--- config.mk ---
export PLATFORM = asap7
export DESIGN_NAME = debounce_pulse
export DESIGN_NICKNAME = d
export VERILOG_FILES = /design/src/rtl/debounce_pulse.sv
export SDC_FILE = /design/constraint.sdc
export NUM_CORES = 1
export LEC_CHECK = 0
export ABC_CLOCK_PERIOD_IN_PS = 180
export BUFFER_PORTS_ARGS = -buffer_cell BUFx4_ASAP7_75t_R
export CAP_MARGIN = 0
export CORE_MARGIN = 2
export CORE_UTILIZATION = 33
export CORNER = TC
export CTS_BUF_LIST = BUFx8_ASAP7_75t_R
export DETAILED_ROUTE_END_ITERATION = 10
export PLACE_DENSITY = 0.6
export SLEW_MARGIN = 20
export SYNTH_ARGS = -nofsm -noshare
export SYNTH_HDL_FRONTEND = slang
export SYNTH_SLANG_ARGS = --single-unit
--- constraint.sdc ---
# times in ps, capacitances in fF
create_clock -name clk -period 180 [get_ports clk]
set_input_delay 45 -clock clk [delete_from_list [all_inputs] [get_ports clk]]
set_output_delay 45 -clock clk [all_outputs]
set_load 3 [all_outputs]
--- src/rtl/debounce_pulse.sv ---
// ----------------------------------------------------------------------------
// debounce_pulse
//
// Purpose:
//   Debounces a raw, asynchronous, active-high push-button and produces:
//     - a single-cycle strobe for every accepted press (drives the d input of a
//       downstream toggle stage),
//     - a registered debounced level,
//     - a registered enable for the toggle stage. The enable is low throughout
//       reset so that stage is held clear.
//
//   Optional feature, selected by the macro LONG_PRESS_EN:
//     When the macro is defined, holding a debounced press for LONG_CYCLES
//     cycles drops en_out for exactly one cycle, which clears the toggle stage.
//     This fires at most once per press. When the macro is undefined, there is
//     no hold counter, and en_out is constantly 1 once reset has been released.
//
// Parameters:
//   DEBOUNCE_CYCLES  consecutive stable synchronized samples needed (2..65535)
//   LONG_CYCLES      hold time before the long-press clear (2..2^20-1)
//
// Ports:
//   clk          in   single clock, rising edge
//   rst_n        in   asynchronous active-low reset
//   btn_in       in   raw bouncing button level
//   pulse        out  one-cycle strobe per accepted press
//   en_out       out  toggle-stage enable (0 clears that stage)
//   stable       out  debounced button level
//   dbg_state_o  out  current FSM state, for observation only
//
// Handshake: none. pulse is a qualifier-free strobe. A consumer samples it on
// any rising clk edge, and it is high for exactly one of those edges.
// ----------------------------------------------------------------------------
module debounce_pulse #(
  parameter int unsigned DEBOUNCE_CYCLES = 16,
  parameter int unsigned LONG_CYCLES     = 1000
) (
  input  logic       clk,
  input  logic       rst_n,
  input  logic       btn_in,
  output logic       pulse,
  output logic       en_out,
  output logic       stable,
  output logic [1:0] dbg_state_o
);

  // Reject illegal parameter values at elaboration time.
  if (DEBOUNCE_CYCLES < 2 || DEBOUNCE_CYCLES > 65535) begin : g_bad_debounce
    $error("debounce_pulse: DEBOUNCE_CYCLES out of range");
  end
  if (LONG_CYCLES < 2 || LONG_CYCLES > 1048575) begin : g_bad_long
    $error("debounce_pulse: LONG_CYCLES out of range");
  end

  localparam int unsigned CW = $clog2(DEBOUNCE_CYCLES + 1);
  localparam logic [CW-1:0] CNT_MAX = CW'(DEBOUNCE_CYCLES);

  typedef enum logic [1:0] {
    IDLE         = 2'd0,
    PRESS_WAIT   = 2'd1,
    PRESSED      = 2'd2,
    RELEASE_WAIT = 2'd3
  } state_t;

  // --------------------------------------------------------------------------
  // Two-flop synchronizer. Only q2 ("sync") is used by the logic below.
  // --------------------------------------------------------------------------
  logic q1_q, q2_q;
  logic sync;

  always_ff @(posedge clk or negedge rst_n) begin
    if (!rst_n) begin
      q1_q <= 1'b0;
      q2_q <= 1'b0;
    end else begin
      q1_q <= btn_in;
      q2_q <= q1_q;
    end
  end

  assign sync = q2_q;

  // --------------------------------------------------------------------------
  // Debounce FSM
  // --------------------------------------------------------------------------
  state_t          state_q, state_d;
  logic [CW-1:0]   cnt_q, cnt_d;
  logic            pulse_q, pulse_d;
  logic            stable_q, stable_d;
  logic            en_q, en_d;

  always_comb begin
    state_d = state_q;
    cnt_d   = cnt_q;
    pulse_d = 1'b0;
    case (state_q)
      IDLE: begin
        if (sync) begin
          state_d = PRESS_WAIT;
          cnt_d   = CW'(1);
        end else begin
          cnt_d   = '0;
        end
      end
      PRESS_WAIT: begin
        if (!sync) begin
          // A bounce aborts the wait, and no output changes.
          state_d = IDLE;
          cnt_d   = '0;
        end else if (cnt_q == CNT_MAX) begin
          state_d = PRESSED;
          cnt_d   = '0;
          pulse_d = 1'b1;
        end else begin
          cnt_d   = cnt_q + CW'(1);
        end
      end
      PRESSED: begin
        if (!sync) begin
          state_d = RELEASE_WAIT;
          cnt_d   = CW'(1);
        end
      end
      RELEASE_WAIT: begin
        if (sync) begin
          // The button is still held, so the press resumes without a new strobe.
          state_d = PRESSED;
          cnt_d   = '0;
        end else if (cnt_q == CNT_MAX) begin
          state_d = IDLE;
          cnt_d   = '0;
        end else begin
          cnt_d   = cnt_q + CW'(1);
        end
      end
      default: begin
        state_d = IDLE;
        cnt_d   = '0;
      end
    endcase
  end

  // The debounced level follows the state that is being entered, so it
  // changes on the same edge as the state.
  assign stable_d = (state_d == PRESSED) || (state_d == RELEASE_WAIT);

`ifdef LONG_PRESS_EN
  // --------------------------------------------------------------------------
  // Long-press clear. The hold counter saturates at LONG_CYCLES and counts
  // while the debounced level is high. The fired flag limits the clear to one
  // per press. Both the counter and the flag clear in IDLE.
  // --------------------------------------------------------------------------
  localparam int unsigned HW = $clog2(LONG_CYCLES + 1);
  localparam logic [HW-1:0] HOLD_MAX = HW'(LONG_CYCLES);

  logic [HW-1:0] hold_q, hold_d;
  logic          fired_q, fired_d;
  logic          long_fire;

  always_comb begin
    hold_d    = hold_q;
    fired_d   = fired_q;
    long_fire = 1'b0;
    if (state_q == IDLE) begin
      hold_d  = '0;
      fired_d = 1'b0;
    end else if (state_q == PRESSED || state_q == RELEASE_WAIT) begin
      if (hold_q != HOLD_MAX) begin
        hold_d = hold_q + HW'(1);
      end
    end
    // The clear fires on the edge where the counter reaches LONG_CYCLES.
    if (hold_d == HOLD_MAX && !fired_q) begin
      long_fire = 1'b1;
      fired_d   = 1'b1;
    end
  end

  always_ff @(posedge clk or negedge rst_n) begin
    if (!rst_n) begin
      hold_q  <= '0;
      fired_q <= 1'b0;
    end else begin
      hold_q  <= hold_d;
      fired_q <= fired_d;
    end
  end

  assign en_d = !long_fire;
`else
  assign en_d = 1'b1;
`endif

  // --------------------------------------------------------------------------
  // State and output registers. en_out resets low and rises on the first
  // edge after reset is released.
  // --------------------------------------------------------------------------
  always_ff @(posedge clk or negedge rst_n) begin
    if (!rst_n) begin
      state_q  <= IDLE;
      cnt_q    <= '0;
      pulse_q  <= 1'b0;
      stable_q <= 1'b0;
      en_q     <= 1'b0;
    end else begin
      state_q  <= state_d;
      cnt_q    <= cnt_d;
      pulse_q  <= pulse_d;
      stable_q <= stable_d;
      en_q     <= en_d;
    end
  end

  assign pulse       = pulse_q;
  assign stable      = stable_q;
  assign en_out      = en_q;
  assign dbg_state_o = state_q;

endmodule

--- asap7_excerpts/config.mk ---
# Excerpt of asap7/config.mk
# A value set with ?= is a default, which the design's own settings replace.
export DONT_USE_CELLS          = *x1p*_ASAP7* *xp*_ASAP7*
export DONT_USE_CELLS          += SDF* ICG*
export PLACE_DENSITY ?= 0.60
export MIN_ROUTING_LAYER       ?= M2
export MIN_CLK_ROUTING_LAYER   ?= M4
export MAX_ROUTING_LAYER       ?= M7
--- asap7_excerpts/tech.lef ---
# Excerpt of asap7/lef/asap7_tech_1x_201209.lef
LAYER M2
  TYPE ROUTING ;
  DIRECTION HORIZONTAL ;
  WIDTH 0.018 ;
  PITCH 0.045 0.036 ;
END M2
LAYER M3
  TYPE ROUTING ;
  DIRECTION VERTICAL ;
  PITCH 0.036 ;
  WIDTH 0.018 ;
END M3
LAYER M4
  TYPE ROUTING ;
  DIRECTION HORIZONTAL ;
  PITCH 0.048 ;
  WIDTH 0.024 ;
END M4
LAYER M5
  TYPE ROUTING ;
  DIRECTION VERTICAL ;
  PITCH 0.048 ;
  WIDTH 0.024 ;
END M5
LAYER M6
  TYPE ROUTING ;
  DIRECTION HORIZONTAL ;
  PITCH 0.064 ;
  WIDTH 0.032 ;
END M6
LAYER M7
  TYPE ROUTING ;
  DIRECTION VERTICAL ;
  PITCH 0.064 ;
  WIDTH 0.032 ;
  TYPE ROUTING ;
  DIRECTION VERTICAL ;
END M7
# Excerpt of asap7/lef/asap7sc7p5t_28_R_1x_220121a.lef
SITE asap7sc7p5t
  CLASS CORE ;
  SIZE 0.054 BY 0.270 ;
END asap7sc7p5t
--- asap7_excerpts/setRC.tcl ---
# Excerpt of asap7/setRC.tcl
# Resistance in kohm and capacitance in fF, per um of wire. Final timing uses extracted values instead.
set_layer_rc -layer M2 -resistance 4.62311E-02 -capacitance 1.84542E-01
set_layer_rc -layer M3 -resistance 3.63251E-02 -capacitance 1.53955E-01
set_layer_rc -layer M4 -resistance 2.03083E-02 -capacitance 1.89434E-01
set_layer_rc -layer M5 -resistance 1.93005E-02 -capacitance 1.71593E-01
set_layer_rc -layer M6 -resistance 1.18619E-02 -capacitance 1.76146E-01
set_layer_rc -layer M7 -resistance 1.25311E-02 -capacitance 1.47030E-01
set_wire_rc -signal -resistance 3.23151E-02 -capacitance 1.73323E-01
set_wire_rc -clock -resistance 5.13971E-02 -capacitance 1.44549E-01
--- asap7_excerpts/cells.lib ---
/* Excerpt of the cell library that the flow read, with its values unchanged. Cells: for some kinds
   of gate, the type with the most total area after synthesis of run 1. Some cells of the worst
   setup path after synthesis of run 1 are included. Some of that path's arcs have their delay
   table, with only the index points near the path's slews and loads. Of an arc's conditions, only
   those that set its delay on the path are kept. Units and nominal conditions, the same in each
   file, are given once. Everything else is left out. */
/* asap7/lib/NLDM/asap7sc7p5t_AO_RVT_TT_nldm_211120.lib.gz */
library (asap7sc7p5t_AO_RVT_TT_nldm_211120) {
  delay_model : table_lookup;
  capacitive_load_unit (1,ff);
  leakage_power_unit : "1pW";
  time_unit : "1ps";
  voltage_unit : "1V";
  input_threshold_pct_fall : 50;
  input_threshold_pct_rise : 50;
  nom_temperature : 25;
  nom_voltage : 0.7;
  output_threshold_pct_fall : 50;
  output_threshold_pct_rise : 50;
  slew_lower_threshold_pct_fall : 10;
  slew_lower_threshold_pct_rise : 10;
  slew_upper_threshold_pct_fall : 90;
  slew_upper_threshold_pct_rise : 90;
  operating_conditions (PVT_0P7V_25C) {
    process : 1;
    temperature : 25;
    voltage : 0.7;
  }
  lu_table_template (delay_template_7x7_x1) {
    variable_1 : input_net_transition;
    variable_2 : total_output_net_capacitance;
  }
  cell (AO21x1_ASAP7_75t_R) {
    area : 0.08748;
    leakage_power () {
      value : 121.333;
    }
    pin (Y) {
      direction : output;
      function : "(A1 * A2) + (B)";
      timing () {
        related_pin : "B";
        timing_sense : positive_unate;
        timing_type : combinational;
        when : "(!A1 * A2)";
        cell_rise (delay_template_7x7_x1) {
          index_1 ("5, 10, 20");
          index_2 ("0.72, 1.44, 2.88, 5.76");
          values ( \
            "13.7514, 16.8361, 22.6744, 34.1131", \
            "15.5146, 18.6053, 24.4576, 35.9069", \
            "18.483, 21.5831, 27.4473, 38.9215" \
          );
        }
      }
    }
    pin (A1) {
      direction : input;
      capacitance : 0.556025;
      rise_capacitance : 0.556025;
      fall_capacitance : 0.547479;
    }
    pin (A2) {
      direction : input;
      capacitance : 0.57002;
      rise_capacitance : 0.57002;
      fall_capacitance : 0.56961;
    }
    pin (B) {
      direction : input;
      capacitance : 0.570737;
      rise_capacitance : 0.56451;
      fall_capacitance : 0.570737;
    }
  }
}
/* asap7/lib/NLDM/asap7sc7p5t_SEQ_RVT_TT_nldm_220123.lib */
library (asap7sc7p5t_SEQ_RVT_TT_nldm_220123) {
  lu_table_template (delay_template_7x7) {
    variable_1 : input_net_transition;
    variable_2 : total_output_net_capacitance;
  }
  cell (DFFASRHQNx1_ASAP7_75t_R) {
    area : 0.37908;
    leakage_power () {
      value : 288.555;
    }
    pin (QN) {
      direction : output;
      function : "IQN";
      timing () {
        related_pin : "CLK";
        timing_sense : non_unate;
        timing_type : rising_edge;
        cell_fall (delay_template_7x7) {
          index_1 ("5, 10");
          index_2 ("2.88, 5.76");
          values ( \
            "67.2161, 80.6453", \
            "68.9454, 82.3745" \
          );
        }
      }
    }
    pin (CLK) {
      direction : input;
      capacitance : 0.462899;
      rise_capacitance : 0.462899;
      fall_capacitance : 0.461096;
    }
    pin (D) {
      direction : input;
      capacitance : 0.561679;
      rise_capacitance : 0.561679;
      fall_capacitance : 0.558755;
    }
    pin (RESETN) {
      direction : input;
      capacitance : 0.73979;
      rise_capacitance : 0.73979;
      fall_capacitance : 0.737324;
    }
    pin (SETN) {
      direction : input;
      capacitance : 1.07945;
      rise_capacitance : 1.07724;
      fall_capacitance : 1.07945;
    }
    ff (IQN,IQNN) {
      clear : "!SETN";
      clocked_on : "CLK";
      next_state : "!D";
      preset : "!RESETN";
    }
  }
}
/* asap7/lib/NLDM/asap7sc7p5t_SIMPLE_RVT_TT_nldm_211120.lib.gz */
library (asap7sc7p5t_SIMPLE_RVT_TT_nldm_211120) {
  lu_table_template (delay_template_7x7_x1) {
    variable_1 : input_net_transition;
    variable_2 : total_output_net_capacitance;
  }
  cell (AND2x2_ASAP7_75t_R) {
    area : 0.08748;
    pin (Y) {
      direction : output;
      function : "(A * B)";
      timing () {
        related_pin : "B";
        timing_sense : positive_unate;
        timing_type : combinational;
        cell_rise (delay_template_7x7_x1) {
          index_1 ("20, 40");
          index_2 ("1.44, 2.88, 5.76");
          values ( \
            "24.0901, 27.6689, 33.958", \
            "29.1856, 32.8519, 39.2134" \
          );
        }
      }
    }
    pin (A) {
      direction : input;
      capacitance : 0.483326;
      rise_capacitance : 0.483326;
      fall_capacitance : 0.470103;
    }
    pin (B) {
      direction : input;
      capacitance : 0.526322;
      rise_capacitance : 0.526025;
      fall_capacitance : 0.526322;
    }
  }
  cell (AND4x1_ASAP7_75t_R) {
    area : 0.10206;
    pin (Y) {
      direction : output;
      function : "(A * B * C * D)";
      timing () {
        related_pin : "A";
        timing_sense : positive_unate;
        timing_type : combinational;
        cell_rise (delay_template_7x7_x1) {
          index_1 ("20, 40, 80");
          index_2 ("0.72, 1.44");
          values ( \
            "30.1695, 34.3027", \
            "35.3455, 39.5415", \
            "42.5399, 46.7576" \
          );
        }
      }
    }
    pin (A) {
      direction : input;
      capacitance : 0.59462;
      rise_capacitance : 0.593463;
      fall_capacitance : 0.59462;
    }
    pin (B) {
      direction : input;
      capacitance : 0.552521;
      rise_capacitance : 0.552521;
      fall_capacitance : 0.541169;
    }
    pin (C) {
      direction : input;
      capacitance : 0.549304;
      rise_capacitance : 0.549304;
      fall_capacitance : 0.53609;
    }
    pin (D) {
      direction : input;
      capacitance : 0.567779;
      rise_capacitance : 0.567779;
      fall_capacitance : 0.554802;
    }
  }
  cell (NAND2x1_ASAP7_75t_R) {
    area : 0.08748;
    leakage_power () {
      value : 91.2355;
    }
    pin (Y) {
      direction : output;
      function : "(!A) + (!B)";
    }
    pin (A) {
      direction : input;
      capacitance : 0.990183;
      rise_capacitance : 0.990183;
      fall_capacitance : 0.953971;
    }
    pin (B) {
      direction : input;
      capacitance : 0.990331;
      rise_capacitance : 0.988843;
      fall_capacitance : 0.990331;
    }
  }
  cell (NOR2x1_ASAP7_75t_R) {
    area : 0.08748;
    pin (Y) {
      direction : output;
      function : "(!A * !B)";
      timing () {
        related_pin : "B";
        timing_sense : negative_unate;
        timing_type : combinational;
        cell_rise (delay_template_7x7_x1) {
          index_1 ("40, 80");
          index_2 ("1.44, 2.88, 5.76");
          values ( \
            "20.4139, 27.8606, 39.4473", \
            "26.358, 36.3008, 51.8688" \
          );
        }
      }
    }
    pin (A) {
      direction : input;
      capacitance : 1.00136;
      rise_capacitance : 0.963743;
      fall_capacitance : 1.00136;
    }
    pin (B) {
      direction : input;
      capacitance : 1.01718;
      rise_capacitance : 1.01718;
      fall_capacitance : 1.01471;
    }
  }
  cell (XNOR2x1_ASAP7_75t_R) {
    area : 0.17496;
    leakage_power () {
      value : 232.348;
    }
    pin (Y) {
      direction : output;
      function : "(A * B) + (!A * !B)";
    }
    pin (A) {
      direction : input;
      capacitance : 1.51956;
      rise_capacitance : 1.48636;
      fall_capacitance : 1.51956;
    }
    pin (B) {
      direction : input;
      capacitance : 1.51635;
      rise_capacitance : 1.50544;
      fall_capacitance : 1.51635;
    }
  }
}
# Use of the excerpt's cells after synthesis of run 1
[synth_cells_by_type]
columns = ["cell_type", "count", "total_area_um2"]
rows = [
  ["DFFASRHQNx1", 11, 4.170],
  ["NAND2x1", 6, 0.525],
  ["AO21x1", 5, 0.437],
  ["XNOR2x1", 2, 0.350],
  ["NOR2x1", 3, 0.262],
  ["AND4x1", 2, 0.204],
  ["AND2x2", 1, 0.087],
  ["types not in the excerpt (12)", 21, 1.720],
  ["total", 51, 7.757],
]

# Slew, load and delay along the worst setup path after synthesis of run 1
# No wires, ideal clock.
[synth_launch]
path_kind = "reg-to-reg"
launch_clock_arrival_ps = 0.0
[synth_arcs]
columns = ["cell_type", "pins", "edge_in_out", "input_slew_ps", "load_fF", "cell_delay_ps", "t_out_ps"]
rows = [
  ["DFFASRHQNx1", "CLK -> QN", "rise -> fall", 0.0, 4.10, 71.2, 71.2],
  ["NOR2x1", "B -> Y", "fall -> rise", 45.9, 2.65, 27.9, 99.1],
  ["AND2x2", "B -> Y", "rise -> rise", 35.2, 2.12, 29.7, 128.8],
  ["AO21x1", "B -> Y", "rise -> rise", 15.6, 2.21, 23.4, 152.1],
  ["AND4x1", "A -> Y", "rise -> rise", 23.5, 0.56, 30.2, 182.3],
]
[synth_path_end]
t_arrival_ps = 182.3
t_required_ps = 157.7
setup_slack_ps = -24.6

==> results.json, run 1 <==
{
  "run_status": "complete, but fails checks",
  "failed_checks": "setup timing",
  "busiest_layer_in_global_routing": "M3",
  "critical_path_buf_inv_count": 1,
  "relSlewSlack": 0.830,
  "syn-cell-area_um2": 7.76,
  "synth_top_area_cell": "DFFASRHQNx1",
  "postSynthAreaPerCell_um2": 0.152,
  "synth_top_cells_by_area": "DFFASRHQNx1 54%, NAND2x1 6.8%, AO21x1 5.6%, XNOR2x1 4.5%, INVx1 3.9%",
  "critical_path.endpoint_type": "flip-flop",
  "leakagePower_uw": 0.0102,
  "synth_common_cells": "11 x DFFASRHQNx1, 7 x INVx1, 6 x NAND2x1, 5 x AO21x1, 3 x NOR2x1",
  "cts_root_buffer": "BUFx8",
  "max_slew.worst_pin.slew_ps": 54.4,
  "rrSetupSlack_ps": -29,
  "syn_inst": 51,
  "setup_ws_ps": -29.4,
  "m4RoutedLength_um": 7,
  "yosys_most_used_dff": "DFFASRHQNx1",
  "clk-insertion-delay-late_ps": 42,
  "fmax_mhz": 4770,
  "final_antenna_net_count": 0,
  "ir_drop_worst_case_vdd_mv": 5.88,
  "placed_cells_incl_taps": 110,
  "layout_worst_path_cycle_share": 1.16,
  "remaining_drc_errors": 0,
  "yosys.area.top_type_share": 0.538,
  "max_slew_violation_total_from_the_final_report": 0,
  "final_nets": 88,
  "m3_global_route_usage": 0.0500,
  "globalRouteOverflowTotal": 0,
  "dr.pass1.iters": 3,
  "detail_route.vias_per_cell": 4.45,
  "cts_inserted_buffers": 3,
  "cp_max_fo": 3,
  "rsz0062_at_grt": "yes",
  "port_buffers": 7,
  "fillers": 117,
  "clock_sink_count": 11,
  "cts.hold.buffers_added": 0,
  "category_of_the_most_critical_setup_path": "reg -> reg",
  "floorplan.initialDensity": 0.356,
  "worst_path_max_delay_cell": "DFFASRHQNx1",
  "die_x_um": 8.85,
  "ant_cells": 0,
  "clock_skew_after_layout_ps": 1.12,
  "synth_seq_cells": 11,
  "distinct_cells_synth": 19,
  "worstPathRequired_ps": 205,
  "layout.cells.non_filler": 118,
  "ff2ff_path_depth": 5,
  "wire_per_inst_um": 1.17,
  "max-cap-violations": 0,
  "drt_iter0_markers": 13,
  "synth.yosys.seq_area_share": 0.538,
  "final_core_utilization": 0.546,
  "rows": 17,
  "critical_path.max_stage_delay_ps": 60,
  "grt_use_m4": 0.0126,
  "power.density_mw_per_mm2": 15100,
  "synthesis.yosys.warnings": 1,
  "timing.final.setup_violations": 10,
  "grt_usage": 0.0237,
  "asyncSetResetFlopFracSynth": 1.00,
  "layout-drive-gt1-share": 0.405,
  "ios": 8,
  "crit_path_cell_trace": "BUFx3 -> XNOR2x1 -> NOR2x1 -> AO21x1 -> AND4x1",
  "worst_setup_hold_path_clk_slew_ps": 12,
  "maximum_number_of_pins_on_one_net_before_global_route_repair": 12,
  "grt_first_pass_wirelength_um": 235,
  "period_minus_slack_ps": 209,
  "clockBufferDepth": 2,
  "routed-wl-m3_um": 77,
  "r2r-end": "cnt_q[2]$_DFFE_PN0P_",
  "clock_tree_from_tritoncts": "built",
  "arrival_ps": 234,
  "holdCritPathClass": "in -> async",
  "area.growth.synth_to_final_pct": 53.6,
  "worst_path_dominant_cell_family": "flip-flops",
  "finalWeightedCongestion": 0.481,
  "timing.setup.tns_ps": -159,
  "synth.most_common_cell": "DFFASRHQNx1",
  "die_area_um2": 78.3,
  "vias": 525,
  "drt_wl_total_um": 138,
  "cts_max_level": 1,
  "core_region_area_um2": 21.8,
  "place.detailed.hpwl_um": 104,
  "finalHoldViolations": 0,
  "worstReg2RegStart": "stable$_DFF_PN0_",
  "dieHeight_um": 8.85,
  "first_global_vias": 560,
  "globalRoutem2Util": 0.0422,
  "m2_length_um": 49,
  "timing.critical_path.from_type": "flip-flop"
}
worst max path at each step:
stage,startpoint,endpoint,slack (ps),cells past startpoint
finish,stable$_DFF_PN0_,cnt_q[2]$_DFFE_PN0P_,-29,5
floorplan,q2_q$_DFF_PN0_,cnt_q[2]$_DFFE_PN0P_,-24,4
detailed placement,q2_q$_DFF_PN0_,cnt_q[2]$_DFFE_PN0P_,-28,4
global route,stable$_DFF_PN0_,cnt_q[2]$_DFFE_PN0P_,-32,5
global placement,q2_q$_DFF_PN0_,cnt_q[2]$_DFFE_PN0P_,-22,4
CTS,q2_q$_DFF_PN0_,cnt_q[2]$_DFFE_PN0P_,-26,4
what timing repair did:
action                                  in CTS  in global routing
setup buffers                                4                  1
endpoints found under the setup margin      11                 13
cloned                                       0                  0
gates resized for setup                      9                  5
pin swaps                                    6                  1
hold endpoints to repair                     0                  0
logic make-up after synthesis:
family                    share of synthesized area
and+or+nand+nor                               0.231
AOI/OAI and AO/OA                             0.113
buffers and inverters                        0.0677
other                                       0.00564
DFF                                           0.538
xor gates and xnor gates                     0.0451
placed cells by master (no fill, tap or decap), drive strengths merged:
master / n
TIEHI: 12
OAI21: 1
DFFASRHQN: 11
AND4: 2
OA21: 2
OA211: 1
XNOR2: 2
NOR2: 3
AO21: 5
AND3: 3
OR4: 1
INV: 8
NAND2: 6
AND2: 2
BUF: 23
OR3: 2
metrics by stage:
stage | hold WS [ps] | total power, µW | setup slack (ps) | cell area (µm²)
4_1_cts | 3.80 | 181 | -25.8 | 11.8
6_report | 3.47 | 180 | -29.4 | 11.9
2_1_floorplan | 23.8 | 84.3 | -24.1 | 8.34
5_1_grt | 4.05 | 187 | -32.0 | 11.9
3_3_place_gp | 48.8 | 95.5 | -21.6 | 10.6
3_5_place_dp | 49.2 | 95.6 | -28.3 | 10.6
where the power goes:
| group | switching (µW) | total, µW | internal, µW |
|---|---|---|---|
| Sequential | 5.26 | 62.2 | 57.0 |
| Combinational | 16.5 | 34.4 | 17.8 |
| Clock | 26.2 | 83.5 | 57.3 |
cell type report:
type	count	area (µm²)	area share
clock buffer	3	0.525	0.0441
clock inverter	1	0.0437	0.00367
inverter	7	0.350	0.0294
multi-input combinational	30	3.24	0.272
sequential	11	4.17	0.350
tap	34	0.991	0.0832
tie	12	0.525	0.0441
timing repair buffer	20	2.07	0.174
per-layer routing:
layer  share of wire  vias to the layer above
M1                 -                      213
M2              0.36                      289
M3              0.56                       16
M4             0.051                        7
M5             0.022                        0
M6                 0                        0
M7                 0                        -
state kept, by name, summed over array words and instances (netlist names):
signal and flops:
pulse 1, q1_q 1, dbg_state_o 1, q2_q 1, cnt_q 5, stable 1, en_out 1
Power figures use the tool's default switching activity.
==> run 2: changes to the inputs <==
--- a/config.mk
+++ b/config.mk
@@ -13,6 +13,7 @@
 export CORNER = TC
 export CTS_BUF_LIST = BUFx8_ASAP7_75t_R
 export DETAILED_ROUTE_END_ITERATION = 10
+export HOLD_SLACK_MARGIN = 6.0
 export PLACE_DENSITY = 0.6
 export SLEW_MARGIN = 20
 export SYNTH_ARGS = -nofsm -noshare
==> results.json, run 2 (synthesized netlist as in run 1, its figures left out) <==
{
  "run_status": "complete, but fails checks",
  "failed_checks": "setup timing",
  "timing.final.setup_violations": 10,
  "worstPathRequired_ps": 205,
  "max_slew_violation_total_from_the_final_report": 0,
  "max-cap-violations": 0,
  "hold_path_depth": 1,
  "vias": 527,
  "m4RoutedLength_um": 7,
  "clockBufferDepth": 2,
  "die_area_um2": 78.3,
  "max_slew.worst_pin.slew_ps": 54.4,
  "final_nets": 89,
  "hold_path_startpoint": "btn_in",
  "r2r-end": "cnt_q[2]$_DFFE_PN0P_",
  "die_x_um": 8.85,
  "ir_drop_worst_case_vdd_mv": 5.88,
  "fillers": 115,
  "drt_wl_total_um": 138,
  "fin_area_um2": 12.0,
  "dr.pass1.iters": 3,
  "leakagePower_uw": 0.0103,
  "max_flop_register": "cnt_q",
  "ant_cells": 0,
  "final_core_utilization": 0.549,
  "clk-insertion-delay-late_ps": 42,
  "fmax_mhz": 4780,
  "rrSetupSlack_ps": -29,
  "category_of_the_most_critical_setup_path": "reg -> reg",
  "placed_area_um2": 10.6,
  "wire_per_inst_um": 1.16,
  "rows": 17,
  "cts_max_level": 1,
  "detail_route.vias_per_cell": 4.43,
  "worstReg2RegStart": "stable$_DFF_PN0_",
  "startpoint": "stable$_DFF_PN0_",
  "clock_tree_from_tritoncts": "built",
  "first_global_vias": 566,
  "cts_root_buffer": "BUFx8",
  "grt_first_pass_wirelength_um": 238,
  "worst_setup_hold_path_clk_slew_ps": 11,
  "timing.critical_path.from_type": "flip-flop",
  "layout_common_cells": "12 x TIEHIx1, 12 x BUFx3, 11 x DFFASRHQNx1",
  "period_minus_slack_ps": 209,
  "finalHoldViolations": 0,
  "core_region_area_um2": 21.8,
  "hold_worst_slack_ps": 12.3,
  "globalRouteOverflowTotal": 0,
  "drt_iter0_markers": 10,
  "ios": 8,
  "floorplan.initialDensity": 0.356,
  "power.density_mw_per_mm2": 15000,
  "holdCritPathClass": "in -> reg",
  "cp_max_fo": 3,
  "finalWeightedCongestion": 0.481,
  "hold_path_end": "q1_q$_DFF_PN0_",
  "layout-drive-gt1-share": 0.412,
  "critical_path.endpoint_type": "flip-flop",
  "layout_worst_path_cycle_share": 1.16,
  "place.detailed.hpwl_um": 104,
  "relSlewSlack": 0.830,
  "arrival_ps": 234,
  "routed-wl-m3_um": 77,
  "dp_slack_ps": -28.3,
  "m2_length_um": 50,
  "rsz0062_at_grt": "yes",
  "clock_skew_after_layout_ps": 1.19,
  "final_antenna_net_count": 0,
  "largest_reg_flops": 5,
  "setup_ws_ps": -29.2,
  "ff2ff_path_depth": 5,
  "clock_sink_count": 11,
  "dieHeight_um": 8.85,
  "grt_usage": 0.0238,
  "cts_inserted_buffers": 3,
  "area.growth.synth_to_final_pct": 54.5,
  "maximum_number_of_pins_on_one_net_before_global_route_repair": 12,
  "remaining_drc_errors": 0,
  "port_buffers": 7
}
-- run 2: changes by cell type in the layout (fill, tap and decap cells not counted), sizes merged --
cell / change
BUF: +1
-- run 2: how the worst max path moves through the flow --
stage / end / slack (ps) / cells after the start
final: cnt_q[2]$_DFFE_PN0P_ / -29 / 5
after global routing: cnt_q[2]$_DFFE_PN0P_ / -32 / 5
after CTS: cnt_q[2]$_DFFE_PN0P_ / -26 / 4
after detailed placement: cnt_q[2]$_DFFE_PN0P_ / -28 / 4
after global placement: cnt_q[2]$_DFFE_PN0P_ / -22 / 4
after floorplan: cnt_q[2]$_DFFE_PN0P_ / -24 / 4
-- run 2: metrics by stage --
step / setup TNS, ps / total power, µW / instances
6_report: -158 / 180 / 119
4_1_cts: -148 / 182 / 119
2_1_floorplan: -113 / 84.3 / 62
3_5_place_dp: -97.1 / 95.6 / 110
3_3_place_gp: -80.2 / 95.5 / 110
5_1_grt: -198 / 187 / 119
-- run 2: routing by layer --
layer	global-route usage	part of all wire	vias to the layer above
M1	-	-	215
M2	0.0422	0.36	289
M3	0.0507	0.56	16
M4	0.0126	0.051	7
M5	0.0101	0.022	0
M6	0	0	0
M7	0	0	-
-- run 2: layout make-up --
class | count | area (µm²) | area share
Clock buffer | 3 | 0.525 | 0.0438
Clock inverter | 1 | 0.0437 | 0.00365
Inverter | 7 | 0.350 | 0.0292
Multi-Input combinational cell | 30 | 3.24 | 0.270
Sequential cell | 11 | 4.17 | 0.348
Tap cell | 34 | 0.991 | 0.0827
Tie cell | 12 | 0.525 | 0.0438
Timing Repair Buffer | 21 | 2.14 | 0.179
-- run 2: report_power, final --
part	internal (µW)	total [µW]	switching, µW
sequential	57.0	62.2	5.26
clock	57.3	83.2	25.9
combinational	18.1	34.7	16.6
total	132	180	47.7
-- run 2: repair_timing --
action | in CTS | in global routing
hold buffers | 1 | 0
gates cloned | 0 | 0
setup buffers | 4 | 1
hold endpoints to repair | 11 | 0
pin swaps | 6 | 1
endpoints found under the setup margin | 11 | 13
resized for setup | 9 | 5
-- run 2: critical path, stage by stage, from the launching register on --
cell and delay [ps]:
DFFASRHQNx1 60, BUFx3 27, XNOR2x1 27, NOR2x1 18, AO21x1 28, AND4x1 32
==> run 3: changes to the inputs <==
--- a/config.mk
+++ b/config.mk
@@ -5,9 +5,11 @@
 export SDC_FILE = /design/constraint.sdc
 export NUM_CORES = 1
 export LEC_CHECK = 0
+export ABC_AREA = 1
 export ABC_CLOCK_PERIOD_IN_PS = 180
 export BUFFER_PORTS_ARGS = -buffer_cell BUFx4_ASAP7_75t_R
 export CAP_MARGIN = 0
+export CORE_ASPECT_RATIO = 1.2
 export CORE_MARGIN = 2
 export CORE_UTILIZATION = 33
 export CORNER = TC
==> results.json, run 3 <==
{
  "yosys_most_used_dff": "DFFASRHQNx1",
  "dr.pass1.iters": 2,
  "sequential_cell_area_um2": 4.17,
  "rows": 20,
  "die_x_um": 8.69,
  "cts_inserted_buffers": 3,
  "syn_inst": 57,
  "internal_power_uw": 117,
  "remaining_drc_errors": 0,
  "floorplan.initialDensity": 0.351,
  "final_nets": 93,
  "finalHoldViolations": 0,
  "area.growth.synth_to_final_pct": 48.4,
  "crit_path_cell_trace": "INVx2 -> BUFx6f",
  "max_flop_register": "cnt_q",
  "max-cap-violations": 0,
  "failed_checks": "setup timing",
  "relSlewSlack": 0.806,
  "yosys.area.top_type_share": 0.479,
  "vias": 551,
  "fillers": 140,
  "distinct_cells_synth": 19,
  "synth.yosys.seq_area_share": 0.479,
  "category_of_the_most_critical_setup_path": "reg -> out",
  "worstPathRequired_ps": 135,
  "layout-drive-gt1-share": 0.438,
  "cp_max_fo": 3,
  "max_slew_violation_total_from_the_final_report": 0,
  "die_area_um2": 83.6,
  "cts_max_level": 1,
  "fmax_mhz": 5210,
  "clock_tree_from_tritoncts": "built",
  "synth_top_area_cell": "DFFASRHQNx1",
  "drt_wl_total_um": 135,
  "drt_iter0_markers": 5,
  "synth_top_cells_by_area": "DFFASRHQNx1 48%, OAI21x1 9.4%, XOR2x2 7.4%, NAND2x1 7.0%, INVx1 5.0%",
  "placed_cells_incl_taps": 121,
  "area_of_combinational_cells_with_multiple_inputs_um2": 3.95,
  "run_status": "complete, but fails checks",
  "globalRouteOverflowTotal": 0,
  "fin_area_um2": 12.9,
  "synth_seq_cells": 11,
  "clock_sink_count": 11,
  "ios": 8,
  "postSynthAreaPerCell_um2": 0.153,
  "first_global_vias": 597,
  "layout_common_cells": "12 x TIEHIx1, 11 x DFFASRHQNx1, 10 x INVx1",
  "port_buffers": 7,
  "clockBufferDepth": 2,
  "timing.setup.tns_ps": -82.5,
  "layout.cells.non_filler": 129,
  "synth.most_common_cell": "DFFASRHQNx1",
  "layout_worst_path_cycle_share": 1.07,
  "wire_per_inst_um": 1.05,
  "grt_first_pass_wirelength_um": 233,
  "synthesis.yosys.warnings": 1,
  "holdCritPathClass": "in -> reg",
  "power.combinational.fraction": 0.136,
  "critical_path.max_stage_delay_ps": 63,
  "final_antenna_net_count": 0,
  "largest_reg_flops": 5,
  "p_sw_frac": 0.250,
  "max_slew.worst_pin.slew_ps": 62.2,
  "p_sw_uw": 39.2,
  "cts_root_buffer": "BUFx8",
  "placed_area_um2": 11.6,
  "critical_path.endpoint_type": "output port",
  "setup_ws_ps": -11.8,
  "core_region_area_um2": 24.8,
  "mostFrequentLayoutCell": "TIEHIx1",
  "arrival_ps": 147,
  "synth_common_cells": "11 x DFFASRHQNx1, 10 x INVx1, 7 x NAND2x1, 7 x OAI21x1, 4 x XOR2x2",
  "timing.critical_path.from_type": "flip-flop",
  "timing.final.setup_violations": 11,
  "asyncSetResetFlopFracSynth": 1.00,
  "finalWeightedCongestion": 0.475,
  "maximum_number_of_pins_on_one_net_before_global_route_repair": 12,
  "period_minus_slack_ps": 192,
  "syn-cell-area_um2": 8.70,
  "worst_setup_hold_path_clk_slew_ps": 11,
  "dieHeight_um": 9.63,
  "ir_drop_worst_case_vdd_mv": 4.53,
  "power.share.sequential": 0.335,
  "clock_skew_after_layout_ps": 1.42,
  "detail_route.vias_per_cell": 4.27,
  "leakagePower_uw": 0.0105,
  "power.density_mw_per_mm2": 12100,
  "grt_usage": 0.0218,
  "rsz0062_at_grt": "yes",
  "clkPwrFrac": 0.529,
  "place.detailed.hpwl_um": 113,
  "clk-insertion-delay-late_ps": 43,
  "ant_cells": 0,
  "worst_path_max_delay_cell": "DFFASRHQNx1"
}
==> run 3: area by class of cell <==
cell class	instances	area share
Sequential cell	11	0.323
Multi-Input combinational cell	32	0.306
Timing Repair Buffer	19	0.157
Tap cell	40	0.0903
Clock buffer	3	0.0406
Tie cell	12	0.0406
Inverter	11	0.0395
Clock inverter	1	0.00339
==> run 3: final timing paths <==
path / cells past startpoint / startpoint / slack (ps) / end
worst max register to register: 5 / cnt_q[1]$_DFFE_PN0P_ / -8 / cnt_q[0]$_DFFE_PN0P_
worst min register to register: 1 / q1_q$_DFF_PN0_ / 48 / q2_q$_DFF_PN0_
min in group asynchronous: 2 / rst_n / 19 / cnt_q[3]$_DFFE_PN0P_
worst max-delay path: 2 / stable$_DFF_PN0_ / -12 / dbg_state_o[1]
max in group asynchronous: 2 / rst_n / 148 / pulse$_DFF_PN0_
worst min-delay path: 1 / btn_in / 12 / q1_q$_DFF_PN0_
==> run 3: timing repair <==
action	in CTS	in global routing
hold buffers	1	0
setup buffers	2	1
setup endpoints to repair	12	12
resized for setup	8	4
hold endpoints to repair	11	0
pin swaps	3	1
==> run 3: power by group through the flow <==
stage / logic (µW) / registers [µW] / clock network (µW)
floorplan: 11.2 / 53.8 / 0
global placement: 18.8 / 53.4 / 0
detailed placement: 18.9 / 53.5 / 0
CTS: 20.5 / 52.4 / 84.4
global route: 22.4 / 52.6 / 85.6
finish: 21.3 / 52.5 / 82.9
==> run 3: layer usage <==
| layer | part of all wire | wire [µm] | up-vias | global-route usage |
|---|---|---|---|---|
| M1 | - | - | 222 | - |
| M2 | 0.34 | 46 | 304 | 0.0375 |
| M3 | 0.56 | 75 | 20 | 0.0489 |
| M4 | 0.074 | 10 | 5 | 0.0120 |
| M5 | 0.030 | 4 | 0 | 0.00756 |
| M6 | 0 | 0 | 0 | 0 |
| M7 | 0 | 0 | - | 0 |
==> run 3: critical path, delay by kind of cell, from the launching register on <==
family   cells  cell delay (ps)
flops        1               63
buf+inv      2               41
==> run 3: cells by family (layout without fill, tap and decap cells) <==
kind of cell	count (synthesis)	in the layout	share of synthesized area
buffers and inverters	13	34	0.0821
AND/OR/NAND/NOR	19	19	0.236
other	1	12	0.00503
AO/OA/AOI/OAI	9	9	0.124
flip-flops	11	11	0.479
XOR/XNOR	4	4	0.0737
==> run 3: through the flow <==
stage / hold slack [ps] / util / power [µW] / setup WS [ps]
2_1_floorplan: 23.8 / - / 65.0 / -15.9
3_3_place_gp: 47.7 / 0.469 / 72.3 / -9.47
3_5_place_dp: 48.1 / 0.469 / 72.4 / -11.9
4_1_cts: 11.6 / 0.512 / 157 / -11.1
5_1_grt: 11.1 / 0.521 / 161 / -15.7
6_report: 11.7 / 0.521 / 157 / -11.8
